[src/rtl/uart_tx_fifo.sv]
// uart_tx_fifo: UART transmitter with an internal bit timer and a small transmit FIFO.
// Words enter through a valid/ready handshake and are sent LSB first as
// start / data / optional parity / 1-2 stop bits. Queued words go out back-to-back.
module uart_tx_fifo #(
   parameter int DATA_W       = 8,
   parameter int CLKS_PER_BIT = 16,
   parameter int PARITY_EN    = 0,
   parameter int PARITY_ODD   = 0,
   parameter int STOP_BITS    = 1,
   parameter int FIFO_DEPTH   = 4
) (
   input  logic                              clk,
   input  logic                              resetn,
   input  logic [DATA_W-1:0]                 tx_data,
   input  logic                              tx_valid,
   output logic                              tx_ready,
   output logic                              tx_out,
   output logic                              busy,
   output logic [$clog2(FIFO_DEPTH+1)-1:0]   fifo_count
);

   localparam int CW = $clog2(FIFO_DEPTH + 1);
   localparam int AW = $clog2(FIFO_DEPTH);
   localparam int TW = $clog2(CLKS_PER_BIT);
   localparam int IW = $clog2(DATA_W);

   localparam logic [TW-1:0] TIMER_LAST = TW'(CLKS_PER_BIT - 1);
   localparam logic [IW-1:0] BIT_LAST   = IW'(DATA_W - 1);
   localparam logic [CW-1:0] FULL_COUNT = CW'(FIFO_DEPTH);
   localparam logic          HAS_PARITY = (PARITY_EN != 0);
   localparam logic          ODD        = (PARITY_ODD != 0);
   localparam logic          STOP_LAST  = (STOP_BITS == 2);

   typedef enum logic [2:0] {IDLE, START, DATA, PARITY, STOP} state_e;

   state_e              state_q;
   logic [TW-1:0]       timer_q;
   logic [IW-1:0]       bitIdx_q;
   logic                stopIdx_q;
   logic [DATA_W-1:0]   shift_q;
   logic                parityBit_q;
   logic                txOut_q;
   logic                busy_q;

   logic [DATA_W-1:0]   mem_q [FIFO_DEPTH];
   logic [AW-1:0]       wrPtr_q, wrPtr_d;
   logic [AW-1:0]       rdPtr_q, rdPtr_d;
   logic [CW-1:0]       count_q, count_d;

   logic                push;
   logic                pop;
   logic                bitEnd;
   logic [DATA_W-1:0]   popData;

   assign tx_ready   = (count_q != FULL_COUNT);
   assign fifo_count = count_q;
   assign tx_out     = txOut_q;
   assign busy       = busy_q;
   assign push       = tx_valid && tx_ready;
   assign popData    = mem_q[rdPtr_q];

   // Decide when the FSM takes a word (idle, or the very last stop-bit cycle) and the FIFO next state.
   always_comb begin
      bitEnd  = (timer_q == TIMER_LAST);
      pop     = (count_q != '0) &&
                ((state_q == IDLE) || ((state_q == STOP) && bitEnd && (stopIdx_q == STOP_LAST)));
      wrPtr_d = push ? wrPtr_q + AW'(1) : wrPtr_q;
      rdPtr_d = pop  ? rdPtr_q + AW'(1) : rdPtr_q;
      count_d = count_q;
      case ({push, pop})
         2'b10:   count_d = count_q + CW'(1);
         2'b01:   count_d = count_q - CW'(1);
         default: count_d = count_q;
      endcase
   end

   // FIFO storage has no reset; stale contents are unreachable once the pointers are cleared.
   always_ff @(posedge clk) begin
      if (push) mem_q[wrPtr_q] <= tx_data;
   end

   // FIFO pointers and occupancy; reset discards anything queued.
   always_ff @(posedge clk or negedge resetn) begin
      if (!resetn) begin
         wrPtr_q <= '0;
         rdPtr_q <= '0;
         count_q <= '0;
      end else begin
         wrPtr_q <= wrPtr_d;
         rdPtr_q <= rdPtr_d;
         count_q <= count_d;
      end
   end

   // Frame sequencer; tx_out and busy are set on the transition into each state so they stay registered.
   always_ff @(posedge clk or negedge resetn) begin
      if (!resetn) begin
         state_q     <= IDLE;
         timer_q     <= '0;
         bitIdx_q    <= '0;
         stopIdx_q   <= 1'b0;
         shift_q     <= '0;
         parityBit_q <= 1'b0;
         txOut_q     <= 1'b1;
         busy_q      <= 1'b0;
      end else begin
         case (state_q)
            IDLE: begin
               if (pop) begin
                  shift_q     <= popData;
                  parityBit_q <= (^popData) ^ ODD;
                  state_q     <= START;
                  timer_q     <= '0;
                  txOut_q     <= 1'b0;
                  busy_q      <= 1'b1;
               end
            end
            START: begin
               if (bitEnd) begin
                  state_q  <= DATA;
                  timer_q  <= '0;
                  bitIdx_q <= '0;
                  txOut_q  <= shift_q[0];
               end else begin
                  timer_q <= timer_q + TW'(1);
               end
            end
            DATA: begin
               if (bitEnd) begin
                  timer_q <= '0;
                  if (bitIdx_q == BIT_LAST) begin
                     if (HAS_PARITY) begin
                        state_q <= PARITY;
                        txOut_q <= parityBit_q;
                     end else begin
                        state_q   <= STOP;
                        stopIdx_q <= 1'b0;
                        txOut_q   <= 1'b1;
                     end
                  end else begin
                     bitIdx_q <= bitIdx_q + IW'(1);
                     shift_q  <= shift_q >> 1;
                     txOut_q  <= shift_q[1];
                  end
               end else begin
                  timer_q <= timer_q + TW'(1);
               end
            end
            PARITY: begin
               if (bitEnd) begin
                  state_q   <= STOP;
                  timer_q   <= '0;
                  stopIdx_q <= 1'b0;
                  txOut_q   <= 1'b1;
               end else begin
                  timer_q <= timer_q + TW'(1);
               end
            end
            STOP: begin
               if (bitEnd) begin
                  timer_q <= '0;
                  if (stopIdx_q == STOP_LAST) begin
                     if (pop) begin
                        shift_q     <= popData;
                        parityBit_q <= (^popData) ^ ODD;
                        state_q     <= START;
                        txOut_q     <= 1'b0;
                     end else begin
                        state_q <= IDLE;
                        txOut_q <= 1'b1;
                        busy_q  <= 1'b0;
                     end
                  end else begin
                     stopIdx_q <= 1'b1;
                  end
               end else begin
                  timer_q <= timer_q + TW'(1);
               end
            end
            default: begin
               state_q <= IDLE;
               txOut_q <= 1'b1;
               busy_q  <= 1'b0;
            end
         endcase
      end
   end

endmodule

[config.mk]
export PLATFORM = ihp-sg13g2
export DESIGN_NAME = uart_tx_fifo
export DESIGN_NICKNAME = d
export VERILOG_FILES = /design/src/rtl/uart_tx_fifo.sv
export SDC_FILE = /design/constraint.sdc
export NUM_CORES = 1
export LEC_CHECK = 0
export BUFFER_PORTS_ARGS = -buffer_cell sg13g2_buf_2
export CORE_MARGIN = 20
export CORE_UTILIZATION = 50
export DETAILED_ROUTE_END_ITERATION = 8
export PLACE_DENSITY = 0.71
export SYNTH_ARGS = -nofsm -noshare
export SYNTH_HDL_FRONTEND = slang
export SYNTH_SLANG_ARGS = --single-unit
export TNS_END_PERCENT = 1
[constraint.sdc]
create_clock -name clk -period 2.1 [get_ports clk]
set_clock_uncertainty 0.15 [all_clocks]
set_input_delay 0.105 -clock clk [delete_from_list [all_inputs] [get_ports clk]]
set_output_delay 0.105 -clock clk [all_outputs]
set_load 0.1 [all_outputs]
# Yosys cells after proc, flatten, opt, wreduce, memory -nomap -nowiden
# Memories as Yosys holds them, arrays and structs flattened.
# Cells that the tools add are included.
[totals]
reg_bits = 28
mem_count = 1
output_inout_bits = 6
in_bits = 11
elab_cells = 103
mem_bits_rw = 32
rom_bits = 0
latch_bits = 0
[memory_table]
columns = ["memory", "words", "word_bits", "rd", "rd_clocked_by_memory_dff", "write_ports", "line_no", "source"]
rows = [
  ["mem_q", 4, 8, 1, 0, 1, "45", "logic [DATA_W-1:0] mem_q [FIFO_DEPTH];"],
]
[classes]
n_addsub = 6
n_lt_le_gt_ge = 0
n_bitwise = 2
multipliers = 0
div_mod_pow = 0
n_reduce_logical = 21
muxes = 45
n_eq_ne = 18
n_shift = 0
[ops]
columns = ["operator", "n"]
rows = [
  ["$mux 8", 5],
  ["$mux 3", 10],
  ["$pmux 8 s3", 1],
  ["$mux 1", 20],
  ["$ne 2x2->1 const B", 9],
  ["$pmux 3 s5", 1],
  ["$reduce_and 5->1", 3],
  ["$pmux 3 s2", 2],
  ["$reduce_bool 3->1", 3],
  ["$mux 4", 2],
  ["$pmux 4 s2", 1],
  ["$reduce_and 7->1", 1],
  ["$add 3x1->3 const B", 2],
  ["$eq 3x2->1 const B", 2],
  ["$eq 3x3->1 const B", 2],
  ["$pmux 1 s3", 2],
  ["$reduce_and 6->1", 1],
  ["$reduce_bool 2->1", 3],
  ["$pmux 1 s5", 1],
  ["$add 2x1->2 const B", 2],
  ["$add 4x1->4 const B", 1],
  ["$eq 4x4->1 const B", 1],
  ["$logic_and 1x1->1", 4],
  ["$reduce_and 4->1", 1],
  ["other kinds (11)", 12],
]

# Depth between registers and ports, before layout
# Gate-level depths: netlist (run 1).
[depth]
ltp_word = 9
ltp_mapped = 7
ltp_nobuf = 5

# Worst setup path after synthesis (run 1)
# OpenSTA, ideal clock, no wires.
[synth_path]
kind = "reg2reg"
start = "reg count_q[0], in the netlist fifo_count[0]"
end = "mem mem_q[0][0]"
arrival_time_ns = 1.280
stages_incl_launch_ff = 6
t_required_ns = 1.828
setup_time_ns = 0.122
slack_ns = 0.548
n_path_buf = 0
period_less_slack_ns = 1.552
cell_sequence = "dfrbpq_1 nor2_2 a21oi_2 inv_2 nor3_2 mux2_1"
[synth_between]
elab_chain_cells = 4
[synth_lines]
columns = ["element", "line_no", "source"]
rows = [
  ["from (decl)", "48", "logic [CW-1:0] count_q, count_d;"],
  ["from (signal assigned)", "91", "count_q <= count_d;"],
  ["$ne 3x3->1", "55", "assign tx_ready = (count_q != FULL_COUNT);"],
  ["$logic_and 1x1->1", "59", "assign push = tx_valid && tx_ready;"],
  ["$mux 1", "79", "if (push) mem_q[wrPtr_q] <= tx_data;"],
  ["$mux 1 (implied by the code)", "79", ""],
  ["to (decl)", "45", ""],
]
# Every way passes these cells.

# Worst setup path after layout (run 1)
[layout_path]
start = "reg count_q[0], in the netlist fifo_count[0]"
end = "mem mem_q[2][0]"
# Same word-level chain as after synthesis.

==> impl_metrics.py, run 1 <==
metrics = {
    "synth": {
        "syn_avg_cell_area_um2": 21.8,
        "synth_area_mm2": 0.00529,
        "synthFlopType": "dfrbpq_1",
        "ys_ff_latch": 59,
        "yosysMostFrequentCell": "dfrbpq_1",
        "synth_top_cell_area_share": 0.547,
        "yosys_warnings": 1,
        "syn_inst": 242,
        "synth_area_leaders": "dfrbpq_1 (55%), mux2_1 (16%), mux4_1 (5.8%)",
        "ys_seq_area_frac": 0.547,
        "synth.largest_area_cell": "dfrbpq_1",
        "synth_cell_types": 33,
        "synthTopCellsByCount": "dfrbpq_1 (59), mux2_1 (48), o21ai_1 (17)",
    },
    "placed_design": {
        "place_congestion": 0.471,
        "pre_cts_ws_ns": 0.567,
        "dpl.hpwl_mm": 5.30,
        "dp_cells": 290,
        "port_buffers": 16,
        "postPlaceCellArea_mm2": 0.00562,
    },
    "drt": {
        "drtAntennaViolNets": 0,
        "first_pass_iters": 4,
        "post_drt_via_cell_ratio": 5.84,
        "vias": 1880,
        "drt-initial-drc-count": 93,
        "drc_errors": 0,
        "routedWlPerCell_um": 22.9,
        "wirelength_mm": 7.36,
    },
    "timing": {
        "finalSetupTns_ns": 0,
        "hold_viol_final": 0,
        "finalMaxSlewViolations": 0,
        "relSlewSlack": 0.776,
        "rsz0062_at_grt": "no",
        "setup_viol": 0,
        "hold-worst-slack_ns": 0.160,
        "max_freq_ghz": 0.654,
        "period_needed_ns": 1.53,
        "tightest_slew_ns": 0.562,
        "worst_slack_ns": 0.571,
        "drv_fanout": 1,
        "timing.final.crit_share": 0.728,
    },
    "run": {
        "cap_violations": 0,
    },
    "clocking": {
        "cts.htree.levels": 4,
        "clk_pin_slew_worst_paths_ns": 0.03,
        "cts-buffers-inserted": 17,
        "cts.sinks": 59,
        "clk_latency_ns": 0.33,
        "cts_tree": "done",
        "cts-resized-gates": 0,
        "clockBufferDepth": 2,
        "clockRootBuffer": "buf_4",
    },
    "floorplanning": {
        "n_tap_cell": 0,
        "die_w_um": 143,
        "die-area_mm2": 0.0204,
        "core_mm2": 0.0100,
        "rows": 26,
        "die_height_um": 143,
        "ios": 17,
        "start_util": 0.526,
    },
    "setup_path": {
        "slowest_delay_ns": 0.52,
        "endpoint_kind": "flip-flop",
        "crit_chain": "nor2_2 > a21oi_2 > nand3b_1 > mux2_1",
        "slowest_stage": "nand3b_1",
        "cp-start-kind": "flip-flop",
        "critPathKind": "reg -> reg",
        "cp_max_fo": 8,
        "critPathRequiredTime_ns": 2.15,
        "critPathArrivalTime_ns": 1.58,
    },
    "global_routing": {
        "grt_pass1_wl_mm": 12.3,
        "grt_overflow": 0,
        "antenna_found_initial": 0,
        "grt_pass1_vias": 1991,
        "track_usage": 0.0550,
        "grt_max_degree": 17,
    },
    "final_layout": {
        "diodes": 0,
        "nFillCells": 473,
        "fin_area_mm2": 0.00621,
        "fin_cells": 322,
        "syn2layout_area_growth_pct": 17.4,
        "drive_gt1_frac": 0.127,
        "nNetsFinal": 330,
    },
    "power_and_ir_drop": {
        "ir_drop_uv": 3720,
        "p_per_area_mw_per_mm2": 764,
        "power.leakage_nw": 284,
    },
    "hold_path": {
        "hold_path.class": "reg -> reg",
    },
    "status": {
        "outcome": "complete, but fails checks",
        "violations": "fanout limit",
    },
}
[cells in the final DEF (no fill, tap or decap)]
master,instances
nand2_2,1
mux2_1,48
inv_1,13
mux4_1,8
or2_1,3
buf_1,13
buf_4,1
dfrbpq_1,59
a21o_1,5
a221oi_1,1
nor4_1,1
nor3_2,2
nand2b_1,4
nand3_1,6
nor3_1,5
xor2_1,1
and3_1,3
buf_2,17
buf_8,16
inv_2,1
tiehi,32
nor2_1,10
nor2_2,2
xnor2_1,7
nor2b_1,3
nand2_1,11
dlygate4sd3_1,10
nand3b_1,1
a21oi_2,1
and4_1,1
nand4_1,1
and2_1,5
o21ai_1,17
a22oi_1,3
a21oi_1,10
[per-stage QoR]
| step | total power [mW] | utilization |
|---|---|---|
| final | 4.74 | 0.618 |
| after global routing | 4.98 | 0.618 |
| after CTS | 4.78 | 0.618 |
| after detailed placement | 3.86 | 0.560 |
| after global placement | 3.83 | 0.560 |
| after floorplan | 3.61 | - |
[repair_timing]
| item | CTS | global route |
|---|---|---|
| setup buffers | 0 | 0 |
| hold endpoints to repair | 42 | 0 |
| hold buffers | 10 | 0 |
[power breakdown]
group	switching (mW)	internal, mW
combinational	0.582	0.760
clock	0.312	0.579
sequential	0.252	2.25
[worst max-delay path: cells and delay by family, from the launching register on]
family          cells  cell delay (ns)
simple gates        2             0.60
flops               1             0.25
mux                 1             0.24
compound gates      1             0.17
[logic make-up after synthesis]
| logic type | count (synthesis) | share of synthesized area |
|---|---|---|
| compound gates | 37 | 0.0700 |
| xor+xnor | 8 | 0.0220 |
| buf+inv | 22 | 0.0353 |
| flops | 59 | 0.547 |
| mux | 56 | 0.222 |
| other cells | 1 | 0.00137 |
| simple gates | 59 | 0.102 |
[flip-flops by register name, summed over array words and instances, names as in the netlist]
register and flops:
fifo_count 3, mem_q 32, tx_out 1, rdPtr_q 2, shift_q 8, timer_q 4
wrPtr_q 2, state_q 3, busy 1, bitIdx_q 3
[routing by layer]
layer	vias to the layer above	GRT usage	wire length, um
Metal3	14	0.0887	3280
Metal5	-	0	0
Metal2	827	0.137	4020
Metal1	1039	-	-
Metal4	0	0	56
[path summary, 6_finish.rpt]
check	startpoint	to	slack [ns]	cells past startpoint
max	fifo_count[0]	mem_q[2][0]	0.57	4
min	rdPtr_q[0]	rdPtr_q[0]	0.16	1
max reg2reg	fifo_count[0]	mem_q[2][0]	0.57	4
min reg2reg	rdPtr_q[0]	rdPtr_q[0]	0.16	1
max in group asynchronous	resetn	shift_q[3]	1.06	4
min in group asynchronous	resetn	tx_out	0.23	2
[cell type report]
type	instances	area (um2)	area share
inverters	9	50.8	0.00818
multi-input cells	160	2200	0.355
tie cells	32	232	0.0374
flip-flops and latches	59	2890	0.466
repair buffers	40	412	0.0664
clock inverters	5	27.2	0.00438
clock buffers	17	392	0.0631
Power figures use the tool's default switching activity.
==> inputs of run 2 (changes only) <==
Settings changed: ABC_AREA from default to 1, PLACE_DENSITY 0.71 to 0.74.
Clock period 2.1 ns to 1.2 ns, I/O delays scaled along.
==> run 2 against run 1 <==
Net effect: global-route usage up 0.89 points; synthesized cell count up 42%; largest power group unchanged; sequential power up 47%; largest cell class unchanged; the run still ends with fanout limit unresolved; die area down 0.12%; area after synthesis down 0.17%; core utilization up 5.6 points.
==> impl_metrics.py, run 2 <==
metrics = {
    "floorplanning": {
        "die-area_mm2": 0.0204,
        "rows": 26,
        "start_util": 0.525,
        "ios": 17,
        "n_tap_cell": 0,
        "die_w_um": 143,
        "die_height_um": 143,
        "core_mm2": 0.0100,
    },
    "synth": {
        "ys_ff_latch": 59,
        "synthTopCellsByCount": "o21ai_1 (69), dfrbpq_1 (59), nand2_1 (58)",
        "synth_comb_area_leader": "simple AND/OR/NAND/NOR gates",
        "synth.largest_area_cell": "dfrbpq_1",
        "synth-xor-area-share": 0.0138,
        "synth_compound_area_frac": 0.163,
        "yosysMostFrequentCell": "o21ai_1",
        "synthFlopType": "dfrbpq_1",
        "syn_avg_cell_area_um2": 15.4,
        "synthMuxAreaShare": 0.00344,
        "synth_top_cell_area_share": 0.548,
        "yosys_warnings": 1,
        "synthSimpleGateAreaFrac": 0.188,
        "ys_seq_area_frac": 0.548,
        "syn_inst": 343,
        "synth_area_leaders": "dfrbpq_1 (55%), o21ai_1 (12%), nand2_1 (8.0%)",
        "synth_area_mm2": 0.00528,
        "synth_cell_types": 27,
    },
    "hold_path": {
        "hold_path.class": "reg -> reg",
    },
    "setup_path": {
        "crit_top_cell": "nor2_2",
        "path_buf_inv": 2,
        "cp_top_family": "simple AND/OR/NAND/NOR gates",
        "endpoint_kind": "flip-flop",
        "slowest_delay_ns": 0.22,
        "cp-start-kind": "flip-flop",
        "cp_max_fo": 4,
        "slowest_stage": "dfrbpq_1",
        "critPathArrivalTime_ns": 1.25,
        "critPathKind": "reg -> reg",
        "critPathRequiredTime_ns": 1.26,
        "crit_chain": "nor2_2 > inv_1 > nor2_2 > buf_2 > nand3_1 > mux2_1 > nand2_1",
    },
    "placed_design": {
        "dpl.hpwl_mm": 6.38,
        "place_congestion": 0.470,
        "port_buffers": 16,
        "dp_cells": 409,
    },
    "timing": {
        "timing.final.crit_share": 0.991,
        "setup_viol": 0,
        "period_needed_ns": 1.19,
        "relSlewSlack": 0.911,
        "max_freq_ghz": 0.841,
        "tightest_slew_ns": 0.224,
        "rsz0062_at_grt": "yes",
        "drv_fanout": 1,
        "finalMaxSlewViolations": 0,
        "hold_viol_final": 0,
    },
    "final_layout": {
        "nNetsFinal": 469,
        "drive_gt1_frac": 0.200,
        "regArea_mm2": 0.00290,
        "final_common_cell": "o21ai_1",
        "final_cell_mix": "o21ai_1 (69), inv_1 (52), dfrbpq_1 (51), nand2_1 (47), buf_1 (43)",
        "fin_cells": 471,
        "reg_top3": "mem_q x32, shift_q x8, timer_q x4",
        "syn2layout_area_growth_pct": 28.3,
        "largest_reg_flops": 32,
        "multiInputGateArea_mm2": 0.00199,
        "nFillCells": 494,
        "largest-register": "mem_q",
        "diodes": 0,
    },
    "drt": {
        "wirelength_mm": 9.07,
        "first_pass_iters": 4,
        "routedWlPerCell_um": 19.2,
        "drt-initial-drc-count": 90,
        "drtAntennaViolNets": 0,
        "vias": 2586,
        "drc_errors": 0,
        "post_drt_via_cell_ratio": 5.49,
    },
    "power_and_ir_drop": {
        "power.total_mw": 6.70,
        "power.leakage_nw": 250,
        "ir_drop_uv": 11100,
        "p_per_area_mw_per_mm2": 989,
    },
    "status": {
        "outcome": "complete, but fails checks",
        "violations": "fanout limit",
    },
    "run": {
        "cap_violations": 0,
    },
    "global_routing": {
        "use_metal4": 0,
        "grt_pass1_wl_mm": 14.3,
        "track_usage": 0.0639,
        "use_metal2": 0.169,
        "grt_max_degree": 17,
        "antenna_found_initial": 0,
        "grt_overflow": 0,
        "metal3_usage": 0.0956,
        "grt.busiest_layer": "Metal2",
        "grt_pass1_vias": 2457,
    },
    "clocking": {
        "cts-buffers-inserted": 17,
        "clk_latency_ns": 0.33,
        "clockRootBuffer": "buf_4",
        "cts.htree.levels": 4,
        "clockBufferDepth": 2,
        "cts.sinks": 59,
        "clk_pin_slew_worst_paths_ns": 0.03,
        "cts_tree": "done",
    },
}
[run 2: changes by cell type in the layout (fill, tap and decap cells not counted), sizes merged, moves of 4 or more]
cell,delta
o21ai,+52
nand3,+16
a21o,-5
nor3,-4
nand2,+55
inv,+41
mux4,-8
mux2,-47
and2,-4
nor2,+6
a21oi,+13
buf,+49
[run 2: worst register-to-register path: stages (launching register included)]
cell and delay [ns]:
dfrbpq_1 0.22, nor2_2 0.11, inv_1 0.09, nor2_2 0.08, buf_2 0.10, nand3_1 0.13, mux2_1 0.15, nand2_1 0.04
[run 2: where the power goes]
part / total, mW / switching (mW) / internal, mW
clock: 1.71 / 0.602 / 1.11
sequential: 3.69 / 0.235 / 3.46
combinational: 1.29 / 0.805 / 0.484
total: 6.70 / 1.64 / 5.05
[run 2: path summary, 6_finish.rpt]
path / startpoint / slack (ns) / cells after the start / to
worst max-delay path: state_q[0] / 0.01 / 7 / fifo_count[1]
worst min-delay path: mem_q[3][7] / 0.14 / 2 / mem_q[3][7]
worst max register to register: state_q[0] / 0.01 / 7 / fifo_count[1]
worst min register to register: mem_q[3][7] / 0.14 / 2 / mem_q[3][7]
max in group asynchronous: resetn / 0.43 / 3 / rdPtr_q[0]
min in group asynchronous: resetn / 0.18 / 2 / timer_q[0]
[run 2: per-layer routing]
metal / wire (um) / vias up
Metal5: 10 / -
Metal2: 5060 / 1149
Metal4: 260 / 4
Metal1: - / 1369
Metal3: 3740 / 64
[run 2: stage by stage]
stage | util | TNS (ns) | setup WS, ns | hold slack, ns | cell area (um2)
floorplan | - | -9.98 | -0.305 | 0.00701 | 5570
global placement | 0.588 | 0 | 0.0145 | 0.127 | 5910
detailed placement | 0.588 | -0.0335 | -0.0186 | 0.131 | 5910
CTS | 0.657 | -0.000547 | -0.000547 | 0.141 | 6600
global route | 0.674 | -0.902 | -0.0827 | 0.156 | 6770
finish | 0.674 | 0 | 0.0112 | 0.138 | 6770
[run 2: cells by family after synthesis]
family                 after synthesis
flip-flops                          59
buffers and inverters               64
AO/OA/AOI/OAI                       94
XOR/XNOR                             5
AND/OR/NAND/NOR                    119
multiplexers                         1
other                                1
[run 2: area by class of cell]
type | instances | area share
inverter | 50 | 0.0421
multi-input combinational | 219 | 0.294
clock inverter | 5 | 0.00402
timing repair buffer | 79 | 0.128
tie | 32 | 0.0343
sequential | 59 | 0.429
clock buffer | 27 | 0.0686
[run 2: what timing repair did]
item | 4_1_cts | 5_1_grt
hold buffers | 10 | 0
endpoints found under the setup margin | 13 | 34
endpoints found under the hold margin | 42 | 0
gates resized for setup | 4 | 13
pin swaps | 1 | 8
setup buffers | 2 | 18
==> inputs of run 3 (changes only) <==
Settings changed: BUFFER_PORTS_ARGS -buffer_cell sg13g2_buf_2 to -buffer_cell sg13g2_buf_4, PLACE_DENSITY 0.74 to 0.71.
Clock period 1.2 ns to 1.14 ns, I/O delays scaled along.
==> run 3 against run 2 <==
Net effect: the run still ends with fanout limit unresolved; sequential share of layout area decreased by 0.11 points; core utilization is 0.25 points higher; total power grew 3.8%; via count down 3.2%; worst setup slack worse by 0.0011 ns; fmax rose by 5.2%; flip-flop and latch count unchanged; critical path type unchanged; critical endpoint is now fifo_count[0].
==> impl_metrics.py, run 3 (synthesis results as in run 2) <==
metrics = {
    "clocking": {
        "cts.htree.levels": 4,
        "clockRootBuffer": "buf_4",
        "cts-buffers-inserted": 17,
        "cts.sinks": 59,
        "cts_tree": "done",
        "clockBufferDepth": 2,
        "clk_latency_ns": 0.32,
        "clk_pin_slew_worst_paths_ns": 0.03,
    },
    "power_and_ir_drop": {
        "p_seq_frac": 0.558,
        "switchingPower_mw": 1.68,
        "internal_power_mw": 5.27,
        "ir_drop_uv": 17000,
        "combPwrFrac": 0.204,
        "p_per_area_mw_per_mm2": 1020,
        "p_clk_frac": 0.238,
        "power.leakage_nw": 250,
        "swShare": 0.241,
        "power.total_mw": 6.95,
    },
    "final_layout": {
        "drive_gt1_frac": 0.216,
        "final_common_cell": "o21ai_1",
        "final_cell_mix": "o21ai_1 (69), inv_1 (52), dfrbpq_1 (49), nand2_1 (45), buf_1 (33)",
        "multiInputGateArea_mm2": 0.00200,
        "syn2layout_area_growth_pct": 28.8,
        "fin_area_mm2": 0.00680,
        "nNetsFinal": 470,
        "largest-register": "mem_q",
        "largest_reg_flops": 32,
        "diodes": 0,
        "reg_top3": "mem_q x32, shift_q x8, timer_q x4",
        "regArea_mm2": 0.00291,
        "nFillCells": 485,
    },
    "setup_path": {
        "crit_chain": "nor2_2 > nand2_2 > nand2_2 > buf_1 > nand3_1 > nand2_1 > xor2_1",
        "cp_max_fo": 4,
        "cp-start-kind": "flip-flop",
        "slowest_stage": "dfrbpq_2",
        "slowest_delay_ns": 0.19,
        "critPathArrivalTime_ns": 1.18,
        "crit_top_cell": "nand2_2",
        "critPathRequiredTime_ns": 1.19,
        "critPathKind": "reg -> reg",
        "endpoint_kind": "flip-flop",
    },
    "global_routing": {
        "grt_max_degree": 17,
        "antenna_found_initial": 0,
        "grt_pass1_vias": 2521,
        "grt_pass1_wl_mm": 14.6,
        "track_usage": 0.0646,
        "grt_overflow": 0,
    },
    "placed_design": {
        "dpl.hpwl_mm": 6.58,
        "port_buffers": 16,
        "postPlaceCellArea_mm2": 0.00605,
        "place_congestion": 0.476,
    },
    "drt": {
        "drc_errors": 0,
        "routedWlPerCell_um": 19.3,
        "drt-initial-drc-count": 203,
        "post_drt_via_cell_ratio": 5.42,
        "first_pass_iters": 4,
        "wirelength_mm": 8.94,
        "vias": 2503,
        "drtAntennaViolNets": 0,
    },
    "status": {
        "outcome": "complete, but fails checks",
        "violations": "fanout limit",
    },
    "timing": {
        "tightest_slew_ns": 0.241,
        "timing.final.crit_share": 0.991,
        "drv_fanout": 1,
        "finalMaxSlewViolations": 0,
        "setup_viol": 0,
        "hold_viol_final": 0,
        "finalSetupTns_ns": 0,
        "max_freq_ghz": 0.885,
        "period_needed_ns": 1.13,
        "relSlewSlack": 0.904,
        "rsz0062_at_grt": "yes",
    },
    "floorplanning": {
        "die_w_um": 143,
        "die_height_um": 143,
        "n_tap_cell": 0,
        "rows": 26,
        "core_mm2": 0.0100,
        "ios": 17,
        "die-area_mm2": 0.0204,
        "start_util": 0.525,
    },
    "run": {
        "cap_violations": 0,
    },
    "hold_path": {
        "hold_path.class": "reg -> reg",
    },
}
run 3: changes by cell type in the layout (fill, tap and decap cells not counted), moves of 2 or more:
cell / delta
buf_8: -2
nand2_2: +2
dfrbpq_2: +2
nand2_1: -2
buf_1: -10
dfrbpq_1: -2
buf_4: +19
buf_2: -16
run 3: cell type report:
class / count / share of cell area
clock inverter: 5 / 0.00400
multi-input combinational: 219 / 0.295
inverter: 50 / 0.0419
clock buffer: 17 / 0.0576
timing repair buffer: 80 / 0.140
sequential: 59 / 0.428
tie: 32 / 0.0342
run 3: power by group through the flow:
stage          Combinational, mW  Clock (mW)  Sequential [mW]
2_1_floorplan              0.793           0             4.08
3_3_place_gp                1.28           0             3.89
3_5_place_dp                1.32           0             3.91
4_1_cts                     1.35        1.70             3.89
5_1_grt                     1.58        1.79             3.93
6_report                    1.42        1.66             3.88
run 3: path summary, 6_finish.rpt:
| kind | start | to | slack, ns | cells past startpoint |
|---|---|---|---|---|
| min in group asynchronous | resetn | timer_q[0] | 0.16 | 2 |
| setup / recovery | fifo_count[1] | fifo_count[0] | 0.01 | 7 |
| hold reg to reg | mem_q[0][5] | mem_q[0][5] | 0.14 | 2 |
| max in group asynchronous | resetn | wrPtr_q[1] | 0.37 | 3 |
| setup reg to reg | fifo_count[1] | fifo_count[0] | 0.01 | 7 |
| hold / removal | mem_q[0][5] | mem_q[0][5] | 0.14 | 2 |
run 3: layer usage:
metal   wire [um]  global-route usage
Metal3       3870               0.102
Metal5          8                   0
Metal2       4780               0.163
Metal4        283                   0
run 3: critical path: cells and delay by family (launching register included):
family	cells	cell delay, ns
xor gates and xnor gates	1	0.10
buffers and inverters	1	0.13
DFF	1	0.19
and+or+nand+nor	5	0.45
run 3: through the flow:
stage | hold slack [ns] | utilization | instances | setup WS (ns)
final | 0.140 | 0.677 | 462 | 0.0101
after global routing | 0.135 | 0.677 | 462 | -0.0670
after CTS | 0.143 | 0.663 | 458 | -0.00415
after detailed placement | 0.124 | 0.602 | 425 | -0.0219
after global placement | 0.126 | 0.602 | 425 | -0.0233
after floorplan | 0.00401 | - | 374 | -0.365
run 3: timing repair:
action | 4_1_cts | 5_1_grt
setup buffers | 1 | 4
gates resized for setup | 9 | 25
hold buffers | 10 | 0
pin swaps | 4 | 11
hold endpoints to repair | 56 | 0
endpoints found under the setup margin | 12 | 48
